==> src/rtl/ternary_dot_pkg.sv <==
// Shared types, default widths and the product helper for the ternary dot-product sequencer.
package ternary_dot_pkg;

    typedef enum logic [1:0] {
        IDLE  = 2'd0,
        ACCUM = 2'd1,
        DONE  = 2'd2
    } state_e;

    localparam int DEF_N_TAPS = 8;
    localparam int DEF_DATA_W = 9;
    localparam int DEF_COEF_W = 2;
    localparam int DEF_ACC_W  = 16;

    // Width at which operands are sign-extended before multiplying; ACC_W must stay below it.
    localparam int PROD_W = 32;

    // Signed product of two operands already sign-extended to PROD_W bits.
    function automatic logic signed [PROD_W-1:0] sext_prod(
        input logic signed [PROD_W-1:0] x,
        input logic signed [PROD_W-1:0] c
    );
        return x * c;
    endfunction

endpackage

==> src/rtl/dot_mac_unit.sv <==
// Combinational multiply-accumulate: sum = acc + x*c, wrapping modulo 2^ACC_W.
module dot_mac_unit
    import ternary_dot_pkg::*;
#(
    parameter int ACC_W  = DEF_ACC_W,
    parameter int DATA_W = DEF_DATA_W,
    parameter int COEF_W = DEF_COEF_W
) (
    input  logic signed [ACC_W-1:0]  acc_i,
    input  logic signed [DATA_W-1:0] x_i,
    input  logic signed [COEF_W-1:0] c_i,
    output logic signed [ACC_W-1:0]  sum_o
);

    logic signed [PROD_W-1:0]       x_ext;
    logic signed [PROD_W-1:0]       c_ext;
    logic signed [PROD_W-1:0]       prod;
    logic signed [ACC_W-1:0]        prod_lo;
    logic [PROD_W-ACC_W-1:0]        prod_hi_unused;

    // Sign-extend both operands, multiply, and keep only the accumulator-width low bits.
    always_comb begin
        x_ext          = PROD_W'(x_i);
        c_ext          = PROD_W'(c_i);
        prod           = sext_prod(x_ext, c_ext);
        prod_lo        = prod[ACC_W-1:0];
        prod_hi_unused = prod[PROD_W-1:ACC_W];
        sum_o          = acc_i + prod_lo;
    end

endmodule

==> src/rtl/ternary_dot_seq.sv <==
// Frame sequencer: pairs each accepted sample with its coefficient, accumulates one MAC
// pass per sample and presents the frame's dot product on a valid/ready result port.
module ternary_dot_seq
    import ternary_dot_pkg::*;
#(
    parameter int N_TAPS = DEF_N_TAPS,
    parameter int DATA_W = DEF_DATA_W,
    parameter int COEF_W = DEF_COEF_W,
    parameter int ACC_W  = DEF_ACC_W
) (
    input  logic                        clk_i,
    input  logic                        rst_n_i,
    input  logic                        cfg_we_i,
    input  logic [$clog2(N_TAPS)-1:0]   cfg_addr_i,
    input  logic signed [COEF_W-1:0]    cfg_data_i,
    input  logic                        clr_i,
    input  logic                        in_valid_i,
    output logic                        in_ready_o,
    input  logic signed [DATA_W-1:0]    in_data_i,
    output logic                        out_valid_o,
    input  logic                        out_ready_i,
    output logic signed [ACC_W-1:0]     out_data_o,
    output logic                        busy_o
);

    localparam int IDX_W = $clog2(N_TAPS);
    localparam logic [IDX_W-1:0] LAST_IDX = IDX_W'(N_TAPS - 1);
    localparam logic [IDX_W-1:0] ONE_IDX  = IDX_W'(1);
    localparam bit ADDR_FULL = (N_TAPS == (1 << IDX_W));

    state_e                     state_q, state_d;
    logic [IDX_W-1:0]           tap_idx_q, tap_idx_d;
    logic signed [ACC_W-1:0]    acc_q, acc_d;
    logic                       out_valid_q, out_valid_d;
    logic signed [ACC_W-1:0]    out_data_q, out_data_d;
    logic signed [COEF_W-1:0]   coef_q [N_TAPS];

    logic signed [COEF_W-1:0]   coef_sel;
    logic signed [ACC_W-1:0]    mac_acc;
    logic signed [ACC_W-1:0]    mac_sum;
    logic                       accept;
    logic                       addr_ok;
    logic                       coef_we;

    // Handshake and datapath operand selection; a new frame always starts from a zero accumulator.
    always_comb begin
        in_ready_o  = (state_q == IDLE) || (state_q == ACCUM);
        busy_o      = (state_q != IDLE);
        out_valid_o = out_valid_q;
        out_data_o  = out_data_q;
        accept      = in_valid_i && in_ready_o && !clr_i;
        coef_sel    = coef_q[tap_idx_q];
        mac_acc     = (state_q == IDLE) ? '0 : acc_q;
        addr_ok     = ADDR_FULL || (32'(cfg_addr_i) < N_TAPS);
        coef_we     = cfg_we_i && (state_q == IDLE) && !clr_i && addr_ok;
    end

    dot_mac_unit #(
        .ACC_W  (ACC_W),
        .DATA_W (DATA_W),
        .COEF_W (COEF_W)
    ) u_mac (
        .acc_i (mac_acc),
        .x_i   (in_data_i),
        .c_i   (coef_sel),
        .sum_o (mac_sum)
    );

    // Next-state logic: clr overrides everything, otherwise walk IDLE -> ACCUM -> DONE -> IDLE.
    always_comb begin
        state_d     = state_q;
        tap_idx_d   = tap_idx_q;
        acc_d       = acc_q;
        out_valid_d = out_valid_q;
        out_data_d  = out_data_q;
        if (clr_i) begin
            state_d     = IDLE;
            tap_idx_d   = '0;
            acc_d       = '0;
            out_valid_d = 1'b0;
            out_data_d  = '0;
        end else begin
            unique case (state_q)
                IDLE: begin
                    if (accept) begin
                        acc_d     = mac_sum;
                        tap_idx_d = ONE_IDX;
                        state_d   = ACCUM;
                    end
                end
                ACCUM: begin
                    if (accept) begin
                        acc_d = mac_sum;
                        if (tap_idx_q == LAST_IDX) begin
                            tap_idx_d   = '0;
                            state_d     = DONE;
                            out_valid_d = 1'b1;
                            out_data_d  = mac_sum;
                        end else begin
                            tap_idx_d = tap_idx_q + ONE_IDX;
                        end
                    end
                end
                DONE: begin
                    if (out_ready_i) begin
                        acc_d       = '0;
                        out_valid_d = 1'b0;
                        out_data_d  = '0;
                        state_d     = IDLE;
                    end
                end
                default: begin
                    state_d     = IDLE;
                    tap_idx_d   = '0;
                    acc_d       = '0;
                    out_valid_d = 1'b0;
                    out_data_d  = '0;
                end
            endcase
        end
    end

    // State, tap counter, accumulator and result registers.
    always_ff @(posedge clk_i or negedge rst_n_i) begin
        if (!rst_n_i) begin
            state_q     <= IDLE;
            tap_idx_q   <= '0;
            acc_q       <= '0;
            out_valid_q <= 1'b0;
            out_data_q  <= '0;
        end else begin
            state_q     <= state_d;
            tap_idx_q   <= tap_idx_d;
            acc_q       <= acc_d;
            out_valid_q <= out_valid_d;
            out_data_q  <= out_data_d;
        end
    end

    // Coefficient table: writable only while idle, cleared by reset but kept across clr.
    always_ff @(posedge clk_i or negedge rst_n_i) begin
        if (!rst_n_i) begin
            for (int i = 0; i < N_TAPS; i++) begin
                coef_q[i] <= '0;
            end
        end else if (coef_we) begin
            coef_q[cfg_addr_i] <= cfg_data_i;
        end
    end

endmodule

==> config.mk <==
export PLATFORM = asap7
export DESIGN_NAME = ternary_dot_seq
export DESIGN_NICKNAME = d
export VERILOG_FILES = /design/src/rtl/ternary_dot_pkg.sv /design/src/rtl/dot_mac_unit.sv /design/src/rtl/ternary_dot_seq.sv
export SDC_FILE = /design/constraint.sdc
export NUM_CORES = 1
export LEC_CHECK = 0
export BUFFER_PORTS_ARGS = -buffer_cell BUFx2_ASAP7_75t_R
export CORE_ASPECT_RATIO = 1.75
export CORE_MARGIN = 1.2
export CORE_UTILIZATION = 59
export CORNER = WC
export DETAILED_ROUTE_END_ITERATION = 10
export PLACE_DENSITY = 0.93
export SKIP_LAST_GASP = 1
export SYNTH_ARGS = -nofsm -noshare
export SYNTH_HDL_FRONTEND = slang
export SYNTH_HIERARCHICAL = 1
export SYNTH_MINIMUM_KEEP_SIZE = 0
export SYNTH_SLANG_ARGS = --single-unit
==> constraint.sdc <==
# times in ps, capacitances in fF
create_clock -name clk_i -period 1720 [get_ports clk_i]
set_input_delay 172 -clock clk_i [delete_from_list [all_inputs] [get_ports clk_i]]
set_output_delay 172 -clock clk_i [all_outputs]
set_load 1 [all_outputs]
==> results of run 1 <==
metal layers:
metal / vias up / track usage [%]
M7: - / 0
M6: 0 / 0
M5: 0 / 4.11
M4: 54 / 1.64
M3: 276 / 23.5
M2: 2359 / 15.4
M1: 1591 / -
worst register-to-register path, delay by kind of cell, from the launching register on:
kind            cells  stage delay (ps)
xor+xnor            1               46
simple gates        3              168
flops               1              209
fa+ha+maj           4              273
buf+inv             2              126
compound gates      8              329
where the power goes:
| part | leakage (nW) | switching (W) | internal [W] |
|---|---|---|---|
| logic | 505 | 0.0000338 | 0.0000364 |
| clock network | 15.7 | 0.00000969 | 0.00000662 |
| registers | 115 | 0.00000253 | 0.0000280 |
path summary, 6_finish.rpt:
check	start	endpoint	slack (ps)	cells after the start
max	tap_idx_q[1]$_DFFE_PN0P_	acc_q[12]$_DFFE_PN0P_	545	18
min	out_data_o[8]$_DFFE_PN0P_	out_data_o[8]$_DFFE_PN0P_	99	2
max reg2reg	tap_idx_q[1]$_DFFE_PN0P_	acc_q[12]$_DFFE_PN0P_	545	18
min reg2reg	out_data_o[8]$_DFFE_PN0P_	out_data_o[8]$_DFFE_PN0P_	99	2
max in group asynchronous	rst_n_i	out_data_o[0]$_DFFE_PN0P_	1432	2
min in group asynchronous	rst_n_i	state_q[0]$_DFFE_PN0P_	103	1
layout make-up:
class | count | area share, %
multi-input cells | 304 | 50.9
flip-flops and latches | 54 | 30.9
repair buffers | 41 | 4.52
inverters | 67 | 4.50
well taps | 96 | 4.23
tie cells | 54 | 3.57
clock buffers | 6 | 1.08
clock inverters | 2 | 0.287
registers in the layout, summed over array words and instances, names as in the netlist:
register     cells
acc_q           16
out_valid_o      1
out_data_o      16
coef_q          16
tap_idx_q        3
state_q          2
per-stage QoR:
step	std cells	utilization, %	total power (W)
after floorplan	500	-	0.0000951
after global placement	616	67.1	0.0000999
after detailed placement	616	67.1	0.000101
after CTS	624	68.0	0.000117
after global routing	624	68.0	0.000122
final	624	68.0	0.000118
cell families (layout without fill, tap and decap cells):
group | count (synthesis) | in the layout | synth area share [%]
other | 1 | 54 | 0.0737
AO/OA/AOI/OAI | 105 | 105 | 19.7
AND/OR/NAND/NOR | 150 | 150 | 23.6
XOR/XNOR | 30 | 30 | 8.13
buffers and inverters | 88 | 116 | 8.72
flip-flops | 54 | 54 | 34.5
adder cells (fa/ha/maj) | 19 | 19 | 5.31
cell usage in the layout, fill, tap and decap left out, types with 18 or more instances in the layout:
master and count:
NOR2x1 25, AND2x2 35, DFFASRHQNx1 54, AO21x1 32, OA21x2 24, TIEHIx1 54
XNOR2x2 18, INVx1 66, AND4x1 20, NAND2x1 29, BUFx2 41
==> run_results.csv, run 1 <==
group,metric,value,unit
critical_path,critPathTopFamily,"compound AO/OA/AOI/OAI gates",
cells_and_area,syn2layout_area_growth,11.5,%
clocking,cts.path.max_buffers,2,
pwr,p_per_area,1780,nW/um^2
drt,drt-initial-drc-count,110,
critical_path,cp.arrival,1236,ps
critical_path,worst_setup_path_start_kind,"flip-flop",
grt,grt_max_degree,30,
synthesis,synth_async_sr_flop_share,100,%
synthesis,ys_ff_latch,54,
hold_path,hold_path.class,"reg2reg",
clocking,cts-resized-gates,0,
run,maxCapViolations,0,
sta,finalMaxSlewViolations,0,
pwr,p_leak,635,nW
synthesis,synth_top_cell_by_area,"DFFASRHQNx1",
drt,wl_m4,85,um
drt,finalWirelength,1170,um
critical_path,crit_path_max_incr_delay,209,ps
sta,period_needed,1175,ps
cells_and_area,final-seq-area,20.5,um^2
sta,relSlewSlack,15.0,%
synthesis,synth_flop_cell,"DFFASRHQNx1",
die,coreArea,97.3,um^2
drt,m2_length,317,um
sta,rsz0062_at_grt,"no",
sta,fin_skew,7.63,ps
die,fp.dieW,9.98,um
pwr,ir_worst_vdd,0.581,mV
critical_path,cp_slowest_cell,"DFFASRHQNx1",
clocking,cts-root-buf,"BUFx4",
clocking,numClockSinks,54,
critical_path,worstPathBufferInverterCount,2,
synthesis,synth_area,59.3,um^2
drt,vias,4280,
sta,holdWs,98.8,ps
synthesis,yosysSeqAreaShare,34.5,%
drt,via_per_inst,6.86,
placed_design,dp_hpwl,915,um
synthesis,yosysWarnings,33,
die,fp-row-count,48,
synthesis,synth.area.top_cells,"DFFASRHQNx1, AND2x2, INVx1, XNOR2x2, AO21x1",
sta,tns,0,ps
synthesis,synthTopCellsByCount,"INVx1, DFFASRHQNx1, AND2x2",
clocking,postCtsSetupRepairBufs,0,
drt,wl_per_cell,1.88,um
critical_path,required,1782,ps
placed_design,placed_area,65.2,um^2
clocking,postCtsHoldBufs,0,
cells_and_area,final_area,66.1,um^2
synthesis,yosysTopAreaCellShare,34.5,%
sta,worst_pin_slew,272,ps
clocking,cts-buffers-inserted,5,
die,die-area,156,um^2
die,io-pin-count,39,
cells_and_area,drive_gt1_share,34.5,%
die,dieHeight,15.7,um
cells_and_area,n_antenna_cell,0,
status,status,"complete, no violations",
critical_path,critPathMostFrequentCell,"AO21x1",
sta,post-route-period-util,68.3,%
synthesis,synth_cells,447,
critical_path,endpoint_kind,"flip-flop",
drt,wl_m3,701,um
grt,gr-total-overflow,0,
critical_path,critPathMaxFanout,20,
synthesis,synth_cell_types,44,
clocking,clk_pin_slew,46,ps
grt,grt_usage,9.40,%
die,initial_core_util,61.0,%
cells_and_area,multi_input_area,33.7,um^2
drt,highest_layer,"M5",
critical_path,crit_chain,"NOR2x1, AO21x1, AO21x1, OA21x2, INVx1, NOR2x1, FAx1, INVx1, FAx1, MAJx2, MAJx2, OA211x2, OA22x2, AO21x1, AO21x1, XNOR2x2, AND4x1, AO21x1",
cells_and_area,fillers,493,
grt,grt_pass1_vias,4174,
placed_design,post-place-ws,559,ps
clocking,clock_latency,88,ps
critical_path,crit_type,"reg2reg",
placed_design,io_buffers,38,
sta,worst_slack,545,ps
cells_and_area,layout.nets,556,
sta,fmax,851,MHz
drt,drtAntennaViolNets,0,
synthesis,yosysMostFrequentCell,"INVx1",
placed_design,gp_congestion,0.563,
drt,first_pass_iters,4,
sta,hold_viol_final,0,
clocking,cts_tree,"done",
sta,setup_viol,0,
drt,remaining_drc_errors,0,
synthesis,syn-mean-instance-area,0.133,um^2
grt,grt_pass1_wl,1900,um
clocking,h-tree-depth,2,
(Power assumes the default switching activity.)
==> run 2, diff against run 1 <==
--- a/config.mk
+++ b/config.mk
@@ -8,10 +8,10 @@
 export BUFFER_PORTS_ARGS = -buffer_cell BUFx2_ASAP7_75t_R
 export CORE_ASPECT_RATIO = 1.75
 export CORE_MARGIN = 1.2
-export CORE_UTILIZATION = 59
+export CORE_UTILIZATION = 55
 export CORNER = WC
 export DETAILED_ROUTE_END_ITERATION = 10
-export PLACE_DENSITY = 0.93
+export PLACE_DENSITY = 0.91
 export SKIP_LAST_GASP = 1
 export SYNTH_ARGS = -nofsm -noshare
 export SYNTH_HDL_FRONTEND = slang
==> constraint.sdc (replaced) <==
# times in ps, capacitances in fF
create_clock -name clk_i -period 1060 [get_ports clk_i]
set_input_delay 106 -clock clk_i [delete_from_list [all_inputs] [get_ports clk_i]]
set_output_delay 106 -clock clk_i [all_outputs]
set_load 1 [all_outputs]
==> run 2 against run 1 <==
- final cell count is 2.1% higher
- fmax is 13% higher
- combinational power is 67% higher
- sequential share of layout area is 0.42 points lower
- sequential cell count stayed put
- power is 66% higher
- die area is 5.8% higher
- core utilization is 4.1 points lower
- clock skew is 1.0 ps lower
- non-clock buffer count is 9 higher
- global-route usage is 0.34 points lower
- largest cell class unchanged
==> run_results.csv, run 2 (synthesis gave the netlist of run 1 again) <==
group,metric,value,unit
status,status,"complete, no violations",
critical_path,crit_chain,"BUFx3, NAND2x1, OA211x2, OR3x1, OA21x2, INVx1, BUFx2, NOR2x1, FAx1, OR2x2, MAJx2, OA211x2, OA22x2, AO21x1, AO21x1, XNOR2x2, AND4x1, AO21x1",
critical_path,crit_path_max_incr_delay,135,ps
grt,grt_pass1_wl,1930,um
grt,grt_pass1_vias,4287,
critical_path,r2r_end,"acc_q[12]$_DFFE_PN0P_",
critical_path,critPathMostFrequentCell,"AO21x1",
placed_design,io_buffers,38,
sta,setup_viol,0,
drt,drtAntennaViolNets,0,
clocking,cts.path.max_buffers,2,
die,die-area,165,um^2
clocking,cts-root-buf,"BUFx4",
clocking,numClockSinks,54,
die,io-pin-count,39,
sta,finalMaxSlewViolations,0,
placed_design,dp_hpwl,927,um
clocking,cts-resized-gates,0,
drt,first_pass_iters,4,
clocking,postCtsHoldBufs,0,
critical_path,endpoint_kind,"flip-flop",
critical_path,reg2reg_from,"tap_idx_q[1]$_DFFE_PN0P_",
cells_and_area,layout_commonest_cell,"INVx1",
placed_design,placed_area,65.7,um^2
critical_path,cp_slowest_cell,"FAx1",
critical_path,required,1122,ps
critical_path,cp.arrival,1100,ps
cells_and_area,drive_gt1_share,35.6,%
critical_path,critPathMaxFanout,20,
sta,period_needed,1039,ps
clocking,cts_tree,"done",
clocking,h-tree-depth,2,
sta,fin_skew,6.60,ps
run,maxCapViolations,0,
pwr,p_leak,649,nW
die,dieHeight,16.1,um
sta,hold_viol_final,0,
pwr,p_per_area,2920,nW/um^2
drt,drt-initial-drc-count,95,
sta,post-route-period-util,98.0,%
cells_and_area,final_cell_mix,"INVx1, DFFASRHQNx1, TIEHIx1, BUFx2, AND2x2",
clocking,clk_pin_slew,45,ps
cells_and_area,n_antenna_cell,0,
drt,wl_per_cell,1.88,um
drt,remaining_drc_errors,0,
critical_path,reg2reg_depth,18,
cells_and_area,fillers,543,
sta,fmax,963,MHz
cells_and_area,syn2layout_area_growth,13.0,%
critical_path,critPathTopFamily,"compound AO/OA/AOI/OAI gates",
cells_and_area,layout.nets,565,
placed_design,gp_congestion,0.578,
die,initial_core_util,56.5,%
die,coreArea,105,um^2
cells_and_area,final_area,67.1,um^2
hold_path,hold_path.class,"in2async",
drt,via_per_inst,6.81,
grt,grt_usage,9.06,%
critical_path,crit_type,"reg2reg",
pwr,ir_worst_vdd,0.886,mV
critical_path,r2r_slack,21,ps
drt,vias,4340,
clocking,clock_latency,87,ps
die,fp.dieW,10.3,um
die,fp-row-count,50,
cells_and_area,final_core_util,63.9,%
clocking,cts-buffers-inserted,5,
pwr,fin_total_pwr,0.000196,W
grt,grt_max_degree,39,
sta,relSlewSlack,21.2,%
sta,rsz0062_at_grt,"yes",
drt,finalWirelength,1200,um
critical_path,worst_setup_path_start_kind,"flip-flop",
grt,gr-total-overflow,0,
sta,worst_pin_slew,252,ps
critical_path,worstPathBufferInverterCount,3,
run 2: cell count changes in the layout (fill, tap and decap cells not counted):
| cell | previous run | this run |
|---|---|---|
| BUFx10 | 1 | 2 |
| BUFx3 | 0 | 4 |
| BUFx2 | 41 | 46 |
| INVx6 | 1 | 0 |
run 2: area by class of cell:
type / instances / area [um^2] / area share [%]
Multi-Input combinational cell: 304 / 33.7 / 50.2
Sequential cell: 54 / 20.5 / 30.5
Timing Repair Buffer: 50 / 3.70 / 5.52
Inverter: 67 / 2.97 / 4.43
Tap cell: 100 / 2.92 / 4.35
Tie cell: 54 / 2.36 / 3.52
Clock buffer: 7 / 0.919 / 1.37
Clock inverter: 1 / 0.0729 / 0.109
run 2: power breakdown:
group	total (W)	switching, W	internal [W]	leakage, nW
combinational	0.000118	0.0000566	0.0000612	516
clock	0.0000284	0.0000151	0.0000132	17.8
sequential	0.0000493	0.00000364	0.0000455	115
run 2: metrics by stage:
| step | instances | worst slack [ps] | setup TNS [ps] | hold WS [ps] |
|---|---|---|---|---|
| floorplan | 500 | 16.3 | 0 | 77.8 |
| global placement | 624 | 35.5 | 0 | 100 |
| detailed placement | 624 | 0.111 | 0 | 100 |
| global route | 637 | -0.624 | -0.624 | 25.0 |
| CTS | 633 | 23.5 | 0 | 25.1 |
| finish | 637 | 21.4 | 0 | 23.7 |
run 2: routing by layer:
metal | vias to the layer above | GRT usage [%] | wire (um)
M4 | 60 | 1.82 | 98
M6 | 0 | 0 | 0
M3 | 291 | 22.4 | 716
M2 | 2382 | 15.4 | 321
M7 | - | 0 | 0
M1 | 1607 | - | -
M5 | 0 | 3.32 | 61
run 2: worst max path at each step:
stage	from	endpoint	slack [ps]	cells past startpoint
floorplan	tap_idx_q[1]$_DFFE_PN0P_	acc_q[12]$_DFFE_PN0P_	16	20
global placement	tap_idx_q[1]$_DFFE_PN0P_	acc_q[12]$_DFFE_PN0P_	35	18
detailed placement	tap_idx_q[1]$_DFFE_PN0P_	acc_q[12]$_DFFE_PN0P_	0.1	18
CTS	tap_idx_q[1]$_DFFE_PN0P_	acc_q[12]$_DFFE_PN0P_	24	18
global route	tap_idx_q[1]$_DFFE_PN0P_	acc_q[12]$_DFFE_PN0P_	-0.6	18
finish	tap_idx_q[1]$_DFFE_PN0P_	acc_q[12]$_DFFE_PN0P_	21	18
run 2: timing repair:
action	CTS	global route
pin swaps	1	4
setup endpoints to repair	1	3
setup buffers	1	4
